File: src/rtl/pipelined_instruction_decoder_if.sv
// Fetch-to-decode and decode-to-execute signal bundle for the instruction decoder.
// The slave view belongs to the decoder; the master view belongs to the environment around it.
interface pipelined_instruction_decoder_if #(
  parameter int DATA_W    = 32,
  parameter int ERR_CNT_W = 8
);
  logic                 in_valid;
  logic                 in_ready;
  logic [31:0]          ir;
  logic                 out_valid;
  logic                 out_ready;
  logic                 rw, mw, mb, ma, cs, ps;
  logic [1:0]           md, bs;
  logic [4:0]           fs;
  logic [4:0]           da, aa, ba;
  logic [DATA_W-1:0]    imm;
  logic                 illegal;
  logic                 bubble;
  logic [ERR_CNT_W-1:0] err_cnt;

  modport master (
    output in_valid, ir, out_ready,
    input  in_ready, out_valid, rw, mw, mb, ma, cs, ps, md, bs, fs,
           da, aa, ba, imm, illegal, bubble, err_cnt
  );

  modport slave (
    input  in_valid, ir, out_ready,
    output in_ready, out_valid, rw, mw, mb, ma, cs, ps, md, bs, fs,
           da, aa, ba, imm, illegal, bubble, err_cnt
  );
endinterface

File: src/rtl/pipelined_instruction_decoder.sv
// Registered, handshaked decode stage: opcode -> control word, operand fields, extended
// immediate, one-bubble load-use hazard insertion and a saturating illegal-opcode counter.
module pipelined_instruction_decoder #(
  parameter int DATA_W    = 32,
  parameter int HAZARD_EN = 1,
  parameter int ERR_CNT_W = 8
) (
  input  logic                           clk,
  input  logic                           rst_n,
  pipelined_instruction_decoder_if.slave bus
);

  typedef struct packed {
    logic       rw;
    logic [1:0] md;
    logic [1:0] bs;
    logic       ps;
    logic       mw;
    logic [4:0] fs;
    logic       mb;
    logic       ma;
    logic       cs;
  } ctrl_t;

  localparam logic [6:0] OP_NOP = 7'b0000000;
  localparam logic [6:0] OP_ADD = 7'b0000010;
  localparam logic [6:0] OP_SUB = 7'b0000101;
  localparam logic [6:0] OP_SLT = 7'b1100101;
  localparam logic [6:0] OP_AND = 7'b0001000;
  localparam logic [6:0] OP_OR  = 7'b0001010;
  localparam logic [6:0] OP_XOR = 7'b0001100;
  localparam logic [6:0] OP_NOT = 7'b0101110;
  localparam logic [6:0] OP_MOV = 7'b1000000;
  localparam logic [6:0] OP_LSL = 7'b0110000;
  localparam logic [6:0] OP_LSR = 7'b0110001;
  localparam logic [6:0] OP_ADI = 7'b0100010;
  localparam logic [6:0] OP_SBI = 7'b0100101;
  localparam logic [6:0] OP_ANI = 7'b0101000;
  localparam logic [6:0] OP_ORI = 7'b0101010;
  localparam logic [6:0] OP_XRI = 7'b0101100;
  localparam logic [6:0] OP_AIU = 7'b1100010;
  localparam logic [6:0] OP_SIU = 7'b1000101;
  localparam logic [6:0] OP_LD  = 7'b0100001;
  localparam logic [6:0] OP_ST  = 7'b0000001;
  localparam logic [6:0] OP_BZ  = 7'b0100000;
  localparam logic [6:0] OP_BNZ = 7'b1100000;
  localparam logic [6:0] OP_JMR = 7'b1100001;
  localparam logic [6:0] OP_JMP = 7'b1000100;
  localparam logic [6:0] OP_JML = 7'b0000111;

  function automatic logic signed [DATA_W-1:0] ext_imm(input logic [14:0] raw, input logic sext);
    logic signed [14:0] raw_s;
    raw_s = raw;
    return sext ? DATA_W'(raw_s) : DATA_W'(raw);
  endfunction

  function automatic logic [ERR_CNT_W-1:0] sat_inc(input logic [ERR_CNT_W-1:0] v);
    return (&v) ? v : v + ERR_CNT_W'(1);
  endfunction

  logic [6:0] op;
  logic [4:0] ir_da, ir_aa, ir_ba;
  ctrl_t      ctrl_dec;
  logic       illegal_dec;
  logic signed [DATA_W-1:0] imm_dec;

  assign op    = bus.ir[31:25];
  assign ir_da = bus.ir[24:20];
  assign ir_aa = bus.ir[19:15];
  assign ir_ba = bus.ir[14:10];

  always_comb begin
    ctrl_dec    = '0;
    illegal_dec = 1'b0;
    case (op)
      OP_NOP: ;
      OP_ADD: begin ctrl_dec.rw = 1'b1; ctrl_dec.fs = 5'b00010; end
      OP_SUB: begin ctrl_dec.rw = 1'b1; ctrl_dec.fs = 5'b00101; end
      OP_SLT: begin ctrl_dec.rw = 1'b1; ctrl_dec.fs = 5'b00101; ctrl_dec.md = 2'b10; end
      OP_AND: begin ctrl_dec.rw = 1'b1; ctrl_dec.fs = 5'b01000; end
      OP_OR:  begin ctrl_dec.rw = 1'b1; ctrl_dec.fs = 5'b01010; end
      OP_XOR: begin ctrl_dec.rw = 1'b1; ctrl_dec.fs = 5'b01100; end
      OP_NOT: begin ctrl_dec.rw = 1'b1; ctrl_dec.fs = 5'b01110; end
      OP_MOV: begin ctrl_dec.rw = 1'b1; ctrl_dec.fs = 5'b00000; end
      OP_LSL: begin ctrl_dec.rw = 1'b1; ctrl_dec.fs = 5'b10100; end
      OP_LSR: begin ctrl_dec.rw = 1'b1; ctrl_dec.fs = 5'b11000; end
      OP_ADI: begin ctrl_dec.rw = 1'b1; ctrl_dec.mb = 1'b1; ctrl_dec.fs = 5'b00010; ctrl_dec.cs = 1'b1; end
      OP_SBI: begin ctrl_dec.rw = 1'b1; ctrl_dec.mb = 1'b1; ctrl_dec.fs = 5'b00101; ctrl_dec.cs = 1'b1; end
      OP_ANI: begin ctrl_dec.rw = 1'b1; ctrl_dec.mb = 1'b1; ctrl_dec.fs = 5'b01000; end
      OP_ORI: begin ctrl_dec.rw = 1'b1; ctrl_dec.mb = 1'b1; ctrl_dec.fs = 5'b01010; end
      OP_XRI: begin ctrl_dec.rw = 1'b1; ctrl_dec.mb = 1'b1; ctrl_dec.fs = 5'b01100; end
      OP_AIU: begin ctrl_dec.rw = 1'b1; ctrl_dec.mb = 1'b1; ctrl_dec.fs = 5'b00010; end
      OP_SIU: begin ctrl_dec.rw = 1'b1; ctrl_dec.mb = 1'b1; ctrl_dec.fs = 5'b00101; end
      OP_LD:  begin ctrl_dec.rw = 1'b1; ctrl_dec.md = 2'b01; end
      OP_ST:  ctrl_dec.mw = 1'b1;
      OP_BZ:  begin ctrl_dec.bs = 2'b01; ctrl_dec.mb = 1'b1; ctrl_dec.cs = 1'b1; end
      OP_BNZ: begin ctrl_dec.bs = 2'b01; ctrl_dec.ps = 1'b1; ctrl_dec.mb = 1'b1; ctrl_dec.cs = 1'b1; end
      OP_JMR: ctrl_dec.bs = 2'b10;
      OP_JMP: begin ctrl_dec.bs = 2'b11; ctrl_dec.mb = 1'b1; ctrl_dec.cs = 1'b1; end
      OP_JML: begin
        ctrl_dec.rw = 1'b1; ctrl_dec.bs = 2'b11; ctrl_dec.ma = 1'b1;
        ctrl_dec.mb = 1'b1; ctrl_dec.cs = 1'b1;
      end
      default: illegal_dec = 1'b1;
    endcase
    imm_dec = ext_imm(bus.ir[14:0], ctrl_dec.cs);
  end

  // Stage p1: output register and hazard tracking state
  logic                  vld_p1;
  ctrl_t                 ctrl_p1;
  logic [4:0]            da_p1, aa_p1, ba_p1;
  logic signed [DATA_W-1:0] imm_p1;
  logic                  illegal_p1;
  logic                  bubble_p1;
  logic [ERR_CNT_W-1:0]  err_cnt_p1;
  logic                  prev_ld_p1;
  logic [4:0]            prev_da_p1;

  logic can_load, hazard, take, ins_bubble;

  // Register operands only count as sources when the mux selects them (MA/MB = 0).
  assign hazard     = (HAZARD_EN != 0) && bus.in_valid && prev_ld_p1 &&
                      ((!ctrl_dec.ma && (ir_aa == prev_da_p1)) ||
                       (!ctrl_dec.mb && (ir_ba == prev_da_p1)));
  assign can_load   = !vld_p1 || bus.out_ready;
  assign take       = bus.in_valid && can_load && !hazard;
  assign ins_bubble = hazard && can_load;

  always_ff @(posedge clk or negedge rst_n) begin
    if (!rst_n) begin
      vld_p1     <= 1'b0;
      ctrl_p1    <= '0;
      da_p1      <= '0;
      aa_p1      <= '0;
      ba_p1      <= '0;
      imm_p1     <= '0;
      illegal_p1 <= 1'b0;
      bubble_p1  <= 1'b0;
      err_cnt_p1 <= '0;
      prev_ld_p1 <= 1'b0;
      prev_da_p1 <= '0;
    end else if (take) begin
      vld_p1     <= 1'b1;
      ctrl_p1    <= ctrl_dec;
      da_p1      <= ir_da;
      aa_p1      <= ir_aa;
      ba_p1      <= ir_ba;
      imm_p1     <= imm_dec;
      illegal_p1 <= illegal_dec;
      bubble_p1  <= 1'b0;
      prev_ld_p1 <= (op == OP_LD);
      prev_da_p1 <= ir_da;
      if (illegal_dec) err_cnt_p1 <= sat_inc(err_cnt_p1);
    end else if (ins_bubble) begin
      vld_p1     <= 1'b1;
      ctrl_p1    <= '0;
      da_p1      <= '0;
      aa_p1      <= '0;
      ba_p1      <= '0;
      imm_p1     <= '0;
      illegal_p1 <= 1'b0;
      bubble_p1  <= 1'b1;
      prev_ld_p1 <= 1'b0;
    end else if (bus.out_ready) begin
      vld_p1 <= 1'b0;
    end
  end

  assign bus.in_ready  = can_load && !hazard;
  assign bus.out_valid = vld_p1;
  assign bus.rw        = ctrl_p1.rw;
  assign bus.md        = ctrl_p1.md;
  assign bus.bs        = ctrl_p1.bs;
  assign bus.ps        = ctrl_p1.ps;
  assign bus.mw        = ctrl_p1.mw;
  assign bus.fs        = ctrl_p1.fs;
  assign bus.mb        = ctrl_p1.mb;
  assign bus.ma        = ctrl_p1.ma;
  assign bus.cs        = ctrl_p1.cs;
  assign bus.da        = da_p1;
  assign bus.aa        = aa_p1;
  assign bus.ba        = ba_p1;
  assign bus.imm       = imm_p1;
  assign bus.illegal   = illegal_p1;
  assign bus.bubble    = bubble_p1;
  assign bus.err_cnt   = err_cnt_p1;

endmodule

File: src/flat_wrapper.sv
// flat-port wrapper written by rule: the top's interface ports become plain ports
module pipelined_instruction_decoder_flat 
#(
  parameter int DATA_W    = 32,
  parameter int HAZARD_EN = 1,
  parameter int ERR_CNT_W = 8
)
  (clk, rst_n, bus_in_valid, bus_ir, bus_out_ready, bus_in_ready, bus_out_valid, bus_rw, bus_mw, bus_mb, bus_ma, bus_cs, bus_ps, bus_md, bus_bs, bus_fs, bus_da, bus_aa, bus_ba, bus_imm, bus_illegal, bus_bubble, bus_err_cnt);
  pipelined_instruction_decoder_if #(.DATA_W(DATA_W), .ERR_CNT_W(ERR_CNT_W)) bus_i ();
  input  logic clk;
  input  logic rst_n;
  input wire logic [$bits(bus_i.in_valid)-1:0] bus_in_valid;
  input wire logic [$bits(bus_i.ir)-1:0] bus_ir;
  input wire logic [$bits(bus_i.out_ready)-1:0] bus_out_ready;
  output wire logic [$bits(bus_i.in_ready)-1:0] bus_in_ready;
  output wire logic [$bits(bus_i.out_valid)-1:0] bus_out_valid;
  output wire logic [$bits(bus_i.rw)-1:0] bus_rw;
  output wire logic [$bits(bus_i.mw)-1:0] bus_mw;
  output wire logic [$bits(bus_i.mb)-1:0] bus_mb;
  output wire logic [$bits(bus_i.ma)-1:0] bus_ma;
  output wire logic [$bits(bus_i.cs)-1:0] bus_cs;
  output wire logic [$bits(bus_i.ps)-1:0] bus_ps;
  output wire logic [$bits(bus_i.md)-1:0] bus_md;
  output wire logic [$bits(bus_i.bs)-1:0] bus_bs;
  output wire logic [$bits(bus_i.fs)-1:0] bus_fs;
  output wire logic [$bits(bus_i.da)-1:0] bus_da;
  output wire logic [$bits(bus_i.aa)-1:0] bus_aa;
  output wire logic [$bits(bus_i.ba)-1:0] bus_ba;
  output wire logic [$bits(bus_i.imm)-1:0] bus_imm;
  output wire logic [$bits(bus_i.illegal)-1:0] bus_illegal;
  output wire logic [$bits(bus_i.bubble)-1:0] bus_bubble;
  output wire logic [$bits(bus_i.err_cnt)-1:0] bus_err_cnt;
  assign bus_i.in_valid = bus_in_valid;
  assign bus_i.ir = bus_ir;
  assign bus_i.out_ready = bus_out_ready;
  assign bus_in_ready = bus_i.in_ready;
  assign bus_out_valid = bus_i.out_valid;
  assign bus_rw = bus_i.rw;
  assign bus_mw = bus_i.mw;
  assign bus_mb = bus_i.mb;
  assign bus_ma = bus_i.ma;
  assign bus_cs = bus_i.cs;
  assign bus_ps = bus_i.ps;
  assign bus_md = bus_i.md;
  assign bus_bs = bus_i.bs;
  assign bus_fs = bus_i.fs;
  assign bus_da = bus_i.da;
  assign bus_aa = bus_i.aa;
  assign bus_ba = bus_i.ba;
  assign bus_imm = bus_i.imm;
  assign bus_illegal = bus_i.illegal;
  assign bus_bubble = bus_i.bubble;
  assign bus_err_cnt = bus_i.err_cnt;
  pipelined_instruction_decoder #(.DATA_W(DATA_W), .HAZARD_EN(HAZARD_EN), .ERR_CNT_W(ERR_CNT_W)) u_core (.clk(clk), .rst_n(rst_n), .bus(bus_i));
endmodule
File: config.mk
export PLATFORM = asap7
export DESIGN_NAME = pipelined_instruction_decoder_flat
export DESIGN_NICKNAME = d
export VERILOG_FILES = /design/src/rtl/pipelined_instruction_decoder_if.sv /design/src/rtl/pipelined_instruction_decoder.sv /design/src/flat_wrapper.sv
export SDC_FILE = /design/constraint.sdc
export NUM_CORES = 1
export LEC_CHECK = 0
export BUFFER_PORTS_ARGS = -buffer_cell BUFx2_ASAP7_75t_R
export CORE_AREA = 1 1 9.2 13.4
export CORNER = TC
export CTS_BUF_LIST = BUFx16f_ASAP7_75t_R
export CTS_CLUSTER_SIZE = 24
export DETAILED_ROUTE_END_ITERATION = 12
export DIE_AREA = 0 0 10.2 14.4
export PLACE_DENSITY = 0.77
export SLEW_MARGIN = 40
export SYNTH_ARGS = -nofsm -noshare
export SYNTH_HDL_FRONTEND = slang
export SYNTH_SLANG_ARGS = --single-unit
File: constraint.sdc
# times in ps, capacitances in fF
create_clock -name clk -period 300 [get_ports clk]
set_input_delay 15 -clock clk [delete_from_list [all_inputs] [get_ports clk]]
set_output_delay 15 -clock clk [all_outputs]
set_load 2 [all_outputs]
==> results of run 1 <==
cells by family after synthesis:
| logic type | count (synthesis) |
|---|---|
| buffers and inverters | 101 |
| flip-flops | 57 |
| XOR/XNOR | 16 |
| AO/OA/AOI/OAI | 77 |
| AND/OR/NAND/NOR | 62 |
| other | 1 |
worst max path at each step:
stage                                     from                    end  slack, ps  cells after the start
after global routing      u_core.prev_da_p1[4]           bus_in_ready        -49                      7
after CTS                 u_core.prev_da_p1[2]           bus_in_ready        -43                      7
after detailed placement  u_core.prev_da_p1[4]  u_core.bus.err_cnt[1]        -34                      8
after floorplan           u_core.prev_da_p1[4]  u_core.bus.err_cnt[6]        -21                      8
after global placement    u_core.prev_da_p1[4]  u_core.bus.err_cnt[1]        -28                      8
final                     u_core.prev_da_p1[4]           bus_in_ready        -42                      7
where the power goes:
part | internal [uW] | total (uW) | switching [uW]
registers | 221 | 244 | 22.8
logic | 128 | 252 | 124
clock network | 212 | 321 | 108
total | 561 | 816 | 255
registers in the layout, summed over array words and instances (netlist names):
| signal | flops |
|---|---|
| u_core.bus.aa | 5 |
| u_core.bus.illegal | 1 |
| u_core.bus.md | 2 |
| u_core.bus.da | 5 |
| u_core.bus.fs | 5 |
| u_core.bus.ps | 1 |
| u_core.bus.err_cnt | 8 |
| u_core.bus.bs | 2 |
| u_core.bus.mw | 1 |
| u_core.bus.bubble | 1 |
| u_core.bus.rw | 1 |
| u_core.bus.mb | 1 |
| u_core.bus.ma | 1 |
| u_core.prev_da_p1 | 5 |
| u_core.bus.imm | 16 |
| u_core.bus.cs | 1 |
| u_core.bus.out_valid | 1 |
critical path: stages, from the launching register on:
cell         delay, ps
DFFASRHQNx1         66
XNOR2x2             40
OR4x1               38
OR4x1               38
OR3x1               31
OA21x2              28
OA21x2              19
BUFx6f              18
cell type report:
| class | instances | share of cell area [%] |
|---|---|---|
| Tie cell | 57 | 3.74 |
| Clock buffer | 9 | 4.33 |
| Sequential cell | 57 | 32.4 |
| Clock inverter | 7 | 0.699 |
| Multi-Input combinational cell | 155 | 28.3 |
| Inverter | 65 | 4.26 |
| Timing Repair Buffer | 186 | 22.4 |
| Tap cell | 90 | 3.93 |
stage by stage:
| stage | setup slack [ps] | instance area, sq um |
|---|---|---|
| after floorplan | -20.8 | 49.1 |
| after global placement | -28.3 | 60.8 |
| after detailed placement | -33.9 | 60.8 |
| after CTS | -42.8 | 66.7 |
| after global routing | -49.1 | 66.7 |
| final | -41.6 | 66.7 |
cells in the final DEF (no fill, tap or decap), types with 2 or more instances in the layout:
cell / n
DFFASRHQNx1: 57
INVx2: 3
BUFx2: 136
OR5x1: 3
NAND2x1: 3
AND3x1: 11
NAND2x2: 3
AND5x1: 2
OR4x1: 5
AND5x2: 2
AO22x2: 30
TIEHIx1: 57
OA21x2: 7
OR3x1: 7
INVx4: 2
BUFx3: 41
BUFx6f: 8
AO21x1: 16
OAI21x1: 6
NOR2x1: 11
AO32x1: 9
INVx1: 66
BUFx16f: 9
AND2x2: 7
XNOR2x1: 6
AND4x1: 4
XNOR2x2: 10
AOI21x1: 2
routing by layer:
| layer | vias to the layer above | global-route usage (%) |
|---|---|---|
| M2 | 1986 | 17.6 |
| M1 | 1406 | - |
| M5 | 0 | 3.84 |
| M4 | 54 | 3.59 |
| M3 | 289 | 19.3 |
| M6 | 0 | 0 |
| M7 | - | 0 |
timing repair:
| item | CTS | global route |
|---|---|---|
| setup endpoints to repair | 53 | 54 |
| pin swaps | 8 | 8 |
| cloned | 1 | 0 |
| hold buffers | 28 | 0 |
| setup buffers | 1 | 0 |
| resized for setup | 7 | 1 |
| endpoints found under the hold margin | 44 | 0 |
==> results.cfg, run 1 <==
[timing]
whs_ps = 5.13
worstMarginPinSlew_ps = 112
rsz0062_at_grt = true
finalWorstSetupSlack_ps = -41.6
finalMaxSlewViolations = 0
fmax_mhz = 2930
setup_viol = 54
hold_viol_final = 0
relSlewSlack_pct = 64.9
fin_crit_sh_pct = 114
setup_tns_ps = -1477
layout_min_cycle_time_ps = 342
finalClockSkew_ps = 4.47

[global_routing]
grt_usage_pct = 9.07
grt_max_degree = 44
gr-total-overflow = 0
grt_pass1_vias = 3645
grt_first_pass_wirelength_um = 1690

[status]
violations = negative setup slack
outcome = finished, violations left

[yosys]
synth_seq_area_share_pct = 46.5
synthCells = 314
ys.flop_type = DFFASRHQNx1
synthTopCellsByCount = INVx1 (65), DFFASRHQNx1 (57), AO22x2 (30)
synth_largest_area_cell = DFFASRHQNx1
synthTopCellsByArea = DFFASRHQNx1 (47%), AO22x2 (9.4%), INVx1 (6.1%)
synth_area_sq_um = 46.4
yosysMostFrequentCell = INVx1
synthXorXnorAreaFrac_pct = 5.72
async_flop_share_pct = 100
ys_warn_count = 1
ys_ff_latch = 57
synth_top_area_share_pct = 46.5
synth_compound_area_share_pct = 20.8
yosysUniqueCellTypes = 37
synthAdderAreaFrac_pct = 0
synth-simple-area-share_pct = 14.0
synth_comb_area_leader = compound AO/OA/AOI/OAI gates
avgSynthCellArea_sq_um = 0.148

[placed_design]
place_congestion = 0.542
io_buffers = 109
place_inst = 580
hpwlAfterDp_um = 807

[cts]
htreeDepth = 3
cts_tree = done
cts_root_buffer = BUFx16f
numClockSinks = 57
cts_buffers = 9
clock_latency_ps = 47
cts.clk_slew.worst_paths_ps = 10
clock_path_buffers = 2

[cells_and_area]
antenna_cells = 0
multi_input_comb_area_sq_um = 18.9
stdcell_count = 626
fillCellCount = 516
seq_area_sq_um = 21.6
area_delta_synth_final_pct = 43.8
final_layout_size_suffix_gt1_share_pct = 49.4
utilization_pct = 67.4
fin_nets = 567

[route]
drtPass1Iterations = 3
drcViolationCount = 0
wirelength_um = 1070
vias_per_cell = 5.97
wl_m4_um = 134
highest_layer = M5
dr_wl_m3_um = 549
drt_iter0_markers = 69
vias = 3735
wl_m2_um = 326
wl_per_cell_um = 1.70
antenna_left = 0

[floorplanning]
dieArea_sq_um = 147
num_rows = 45
ios = 110
start_util_pct = 46.9
die_height_um = 14.4
core-area_sq_um = 99.1
die_w_um = 10.2

[critical_path]
rr_startpoint = u_core.prev_da_p1[4]
endpoint_kind = output pin
critPathMaxFanout = 3
r2r_end = u_core.bus.err_cnt[6]
rrSetupSlack_ps = -41
cp-start-kind = flop
ff2ff_path_depth = 8
crit_arrival_ps = 327
cp_data_required_time_ps = 285
critPathKind = flop to output pin

[job]
drv_cap = 0

[pwr]
cellPowerDensity_nw_per_um2 = 12200
p_leak_uw = 0.0514
power_uw = 816
peakVddDrop_uv = 4280

[min_path]
hold_class = primary input to async pin
Power figures use the tool's default switching activity.
==> run 2: changes to the inputs <==
- ABC_AREA: not set -> 1
- CORE_AREA: 1 1 9.2 13.4 -> 1 1 9.6 14
- CTS_BUF_LIST: BUFx16f_ASAP7_75t_R -> not set
- DIE_AREA: 0 0 10.2 14.4 -> 0 0 10.6 15
- PLACE_DENSITY: 0.77 -> 0.84
==> run 2 against run 1 <==
  * The run still ends with negative setup slack unresolved
  * Register-to-register slack better by 24 ps
  * Final cell count grew 16%
  * Design area rose by 12%
  * First-iteration DRC count down 17%
  * Routed wire length rose by 22%
  * Critical path depth grew 1
  * Utilization is 1.5 points higher
  * Global-route usage increased by 1.1 points
  * Setup slack improved by 19 ps
  * Critical path type unchanged
  * Critical endpoint unchanged
  * Largest cell class is now multi-input combinational cells
  * Highest routed layer unchanged
==> results.cfg, run 2 <==
[cts]
cts_buffers = 9
clock_path_buffers = 2
cts_root_buffer = BUFx4
cts_tree = done
htreeDepth = 3
numClockSinks = 57
cts.clk_slew.worst_paths_ps = 21
clock_latency_ps = 62

[pwr]
peakVddDrop_uv = 2710
power.share.sequential_pct = 32.5
p_int_uw = 441
clock_power_share_pct = 28.6
switching_share_pct = 35.3
pwr-share-comb_pct = 38.9
power_uw = 681
cellPowerDensity_nw_per_um2 = 9140
p_leak_uw = 0.0600
p_sw_uw = 240

[floorplanning]
num_rows = 47
dieArea_sq_um = 159
die_w_um = 10.6
ios = 110
die_height_um = 15
start_util_pct = 48.2
core-area_sq_um = 108

[timing]
worstMarginPinSlew_ps = 164
fmax_mhz = 3100
hold_viol_final = 0
finalClockSkew_ps = 3.76
fin_crit_sh_pct = 108
whs_ps = 3.43
rsz0062_at_grt = true
setup_viol = 36
finalWorstSetupSlack_ps = -22.6
layout_min_cycle_time_ps = 323
finalMaxSlewViolations = 0
relSlewSlack_pct = 48.7
setup_tns_ps = -424

[route]
vias_per_cell = 5.88
wirelength_um = 1300
antenna_left = 0
wl_per_cell_um = 1.79
drt_iter0_markers = 57
vias = 4274
drtPass1Iterations = 4
drcViolationCount = 0

[global_routing]
grt_pass1_vias = 4249
grt_max_degree = 38
grt_use_m3_pct = 23.7
top_usage_layer = M3
grt_first_pass_wirelength_um = 2040
m2_usage_pct = 18.1
grt_usage_pct = 10.1
grt_use_m4_pct = 2.33
gr-total-overflow = 0

[cells_and_area]
fin_nets = 664
mostFrequentLayoutCells = BUFx2 (163), INVx1 (69), DFFASRHQNx1 (57), TIEHIx1 (57), BUFx3 (45)
fillCellCount = 478
largest_reg_flops = 16
antenna_cells = 0
final_common_cell = BUFx2
area_delta_synth_final_pct = 42.7
design_area_sq_um = 74.5
final_layout_size_suffix_gt1_share_pct = 53.2

[critical_path]
cp_data_required_time_ps = 285
crit_arrival_ps = 308
ff2ff_path_depth = 9
startpoint = u_core.prev_da_p1[1]
endpoint_kind = output pin
rrSetupSlack_ps = -17
rr_startpoint = u_core.prev_da_p1[1]
cp-start-kind = flop
r2r_end = u_core.bus.err_cnt[6]
cp-endpoint = bus_in_ready
critPathKind = flop to output pin
critPathMaxFanout = 3

[yosys]
synthCells = 374
ys_ff_latch = 57
synth_seq_area_share_pct = 41.4
async_flop_share_pct = 100
ys_warn_count = 1
synth_top_area_share_pct = 41.4
synthTopCellsByCount = INVx1 (70), DFFASRHQNx1 (57), AO22x2 (29)
synth_area_sq_um = 52.2
synth_largest_area_cell = DFFASRHQNx1
synthTopCellsByArea = DFFASRHQNx1 (41%), AO22x2 (8.1%), INVx1 (5.9%)
avgSynthCellArea_sq_um = 0.140
ys.flop_type = DFFASRHQNx1
yosysUniqueCellTypes = 35
yosysMostFrequentCell = INVx1

[min_path]
hold_class = primary input to async pin

[placed_design]
place_congestion = 0.557
hpwlAfterDp_um = 924
place_area_sq_um = 67.4
io_buffers = 109
dp_slack_ps = -9.96

[status]
outcome = finished, violations left
violations = negative setup slack

[job]
drv_cap = 0
## run 2: changes by cell type after synthesis, moves of 6 or more
| cell | previous run | this run |
|---|---|---|
| XNOR2x1 | 6 | 0 |
| NAND2x1 | 4 | 22 |
| OAI22x1 | 1 | 9 |
| NOR2x1 | 11 | 24 |
| NOR2x2 | 0 | 8 |
| AO32x1 | 9 | 0 |
| AOI21x1 | 2 | 8 |
| NAND2x2 | 2 | 8 |
| NAND3x1 | 0 | 8 |
| OAI21x1 | 6 | 15 |
| INVx2 | 0 | 10 |
## run 2: logic make-up after synthesis
| kind of cell | count (synthesis) | share of synthesized area, % |
|---|---|---|
| AO/OA/AOI/OAI | 86 | 20.3 |
| flip-flops | 57 | 41.4 |
| XOR/XNOR | 15 | 4.64 |
| other | 1 | 0.0838 |
| AND/OR/NAND/NOR | 101 | 21.2 |
| buffers and inverters | 114 | 12.4 |
## run 2: cell type report
type                            count  area, sq um  share of cell area (%)
Multi-Input combinational cell    202         24.4                    32.8
Sequential cell                    57         21.6                    29.0
Timing Repair Buffer              219         17.5                    23.5
Inverter                           82         3.82                    5.13
Tap cell                           94         2.74                    3.68
Tie cell                           57         2.49                    3.35
Clock buffer                       13         1.68                    2.25
Clock inverter                      3        0.233                   0.313
## run 2: per-stage QoR
step | utilization [%] | cells
6_report | 68.8 | 727
5_1_grt | 68.8 | 727
4_1_cts | 68.5 | 727
3_5_place_dp | 62.2 | 649
3_3_place_gp | 62.2 | 649
2_1_floorplan | - | 430
## run 2: worst min-delay path by stage
stage | endpoint | slack, ps | cells after the start
finish | u_core.bus.imm[6] | 3 | 4
detailed placement | u_core.bus.out_valid | 31 | 2
global route | u_core.bus.imm[6] | 1 | 4
floorplan | u_core.bus.aa[0] | -6 | 0
CTS | u_core.bus.err_cnt[4] | 2 | 4
global placement | u_core.bus.out_valid | 30 | 2
## run 2: critical path, stage by stage, from the launching register on
cell	delay, ps
DFFASRHQNx1	72
XNOR2x2	42
OR3x1	31
NOR3x1	17
INVx1	12
OAI21x1	17
BUFx3	21
AOI21x1	9
BUFx3	23
## run 2: power by group through the flow
| stage | Clock [uW] | Sequential, uW | Combinational (uW) |
|---|---|---|---|
| 4_1_cts | 195 | 221 | 260 |
| 5_1_grt | 203 | 223 | 276 |
| 2_1_floorplan | 0 | 226 | 164 |
| 3_5_place_dp | 0 | 226 | 242 |
| 6_report | 195 | 222 | 265 |
| 3_3_place_gp | 0 | 225 | 239 |
## run 2: routing by layer
| metal | vias up | part of all wire, % | wire [um] |
|---|---|---|---|
| M7 | - | 0 | 0 |
| M6 | 0 | 0 | 0 |
| M5 | 0 | 6.1 | 79 |
| M4 | 83 | 8.5 | 111 |
| M3 | 280 | 57 | 743 |
| M2 | 2297 | 28 | 367 |
| M1 | 1614 | - | - |
## run 2: repair_timing
action,in CTS,in global routing
endpoints found under the setup margin,32,57
gates cloned,3,0
hold buffers,56,0
endpoints found under the hold margin,89,0
gates resized for setup,9,9
pin swaps,21,5
setup buffers,4,1
==> run 3: changes to the inputs <==
- HOLD_SLACK_MARGIN: not set -> 5.0
- MAX_ROUTING_LAYER: not set -> M5
==> run 3 against run 2 <==
  * The run still ends with negative setup slack unresolved
  * Sequential power about the same
  * Total power is 1.1% higher
  * Non-clock buffer count increased by 4
  * Setup slack gained 5.5 ps
  * Die area unchanged
  * Flip-flop and latch count unchanged
==> results.cfg, run 3 (synthesis gave the netlist of run 2 again) <==
[route]
vias_per_cell = 5.83
antenna_left = 0
drt_iter0_markers = 61
drcViolationCount = 0
wl_per_cell_um = 1.75
drtPass1Iterations = 4
wirelength_um = 1280
vias = 4259

[timing]
finalMaxSlewViolations = 0
hold_viol_final = 0
worstMarginPinSlew_ps = 175
finalClockSkew_ps = 4.80
rsz0062_at_grt = true
layout_min_cycle_time_ps = 317
finalWorstSetupSlack_ps = -17.1
fmax_mhz = 3150
whs_ps = 7.05
setup_viol = 34
setup_tns_ps = -197
relSlewSlack_pct = 45.3
fin_crit_sh_pct = 106

[critical_path]
critPathKind = flop to output pin
rr_startpoint = u_core.prev_da_p1[3]
crit_arrival_ps = 302
rrSetupSlack_ps = -9
startpoint = u_core.prev_da_p1[1]
cp_data_required_time_ps = 285
endpoint_kind = output pin
cp-endpoint = bus_in_ready
cp-start-kind = flop
critPathMaxFanout = 3
ff2ff_path_depth = 10
r2r_end = u_core.bus.imm[4]

[pwr]
p_leak_uw = 0.0604
peakVddDrop_uv = 3050
cellPowerDensity_nw_per_um2 = 9200
power_uw = 689

[placed_design]
place_congestion = 0.596
io_buffers = 109
place_inst = 649
dp_slack_ps = -7.19
hpwlAfterDp_um = 926

[floorplanning]
die_w_um = 10.6
num_rows = 47
dieArea_sq_um = 159
start_util_pct = 48.2
core-area_sq_um = 108
die_height_um = 15
ios = 110

[job]
drv_cap = 0

[cells_and_area]
fin_nets = 668
seq_area_sq_um = 21.6
multi_input_comb_area_sq_um = 24.3
final_layout_size_suffix_gt1_share_pct = 53.4
final_common_cell = BUFx2
mostFrequentLayoutCells = BUFx2 (169), INVx1 (69), DFFASRHQNx1 (57), TIEHIx1 (57), BUFx3 (47)
largest_reg_flops = 16
area_delta_synth_final_pct = 43.4
antenna_cells = 0
fillCellCount = 479
stdcell_count = 731

[cts]
cts_buffers = 9
cts_root_buffer = BUFx4
clock_latency_ps = 61
cts.clk_slew.worst_paths_ps = 21
clock_path_buffers = 2
cts_tree = done
numClockSinks = 57
htreeDepth = 3

[global_routing]
gr-total-overflow = 0
grt_usage_pct = 13.0
grt_max_degree = 58
grt_pass1_vias = 4187
grt_first_pass_wirelength_um = 2010

[status]
violations = negative setup slack
outcome = finished, violations left

[min_path]
hold_class = primary input to async pin
-- run 3: changes by cell type in the layout (fill, tap and decap cells not counted), sizes merged --
cell / previous run / this run
BUF: 232 / 239
INV: 85 / 82
-- run 3: worst max-delay path, stage by stage (launching register included) --
cell	delay, ps
DFFASRHQNx1	70
XNOR2x2	41
OR3x1	30
NOR3x1	17
INVx1	12
OAI21x1	17
BUFx3	21
AOI21x1	8
BUFx3	23
-- run 3: area by class of cell --
class / count / area share, %
clock buffers: 16 / 2.71
inverters: 82 / 5.10
multi-input cells: 202 / 32.5
flip-flops and latches: 57 / 28.9
well taps: 94 / 3.66
tie cells: 57 / 3.33
repair buffers: 223 / 23.8
-- run 3: worst min-delay path by stage --
stage	startpoint	endpoint	slack, ps	cells after the start
floorplan	rst_n	u_core.bus.aa[0]	-6	0
global placement	bus_out_ready	u_core.bus.out_valid	30	2
detailed placement	bus_out_ready	u_core.bus.out_valid	30	2
CTS	bus_ir[4]	u_core.bus.imm[4]	5	4
global route	bus_ir[4]	u_core.bus.imm[4]	5	4
finish	rst_n	u_core.bus.imm[1]	7	3
-- run 3: what timing repair did --
item                       CTS  global route
hold endpoints to repair    89             4
setup endpoints to repair   27            47
gates cloned                 2             0
pin swaps                   14            15
resized for setup            5             8
hold buffers                57             4
setup buffers                4             0
-- run 3: power breakdown --
| part | total, uW | switching [uW] | leakage, uW | internal, uW |
|---|---|---|---|---|
| Sequential | 222 | 16.8 | 0.00928 | 205 |
| Combinational | 265 | 136 | 0.0485 | 128 |
| Clock | 202 | 78.5 | 0.00261 | 124 |
-- run 3: stage by stage --
stage	instance area [sq um]	util [%]
final	74.9	69.1
after global routing	74.9	69.1
after CTS	74.3	68.6
after detailed placement	67.4	62.2
after global placement	67.4	62.2
after floorplan	54.9	-
-- run 3: layer usage --
layer | wire (um) | track usage, % | vias up
M2 | 366 | 18.3 | 2289
M3 | 729 | 22.8 | 270
M5 | 89 | 5.32 | 0
M7 | 0 | - | -
M6 | 0 | - | 0
M1 | - | - | 1620
M4 | 93 | 1.92 | 80
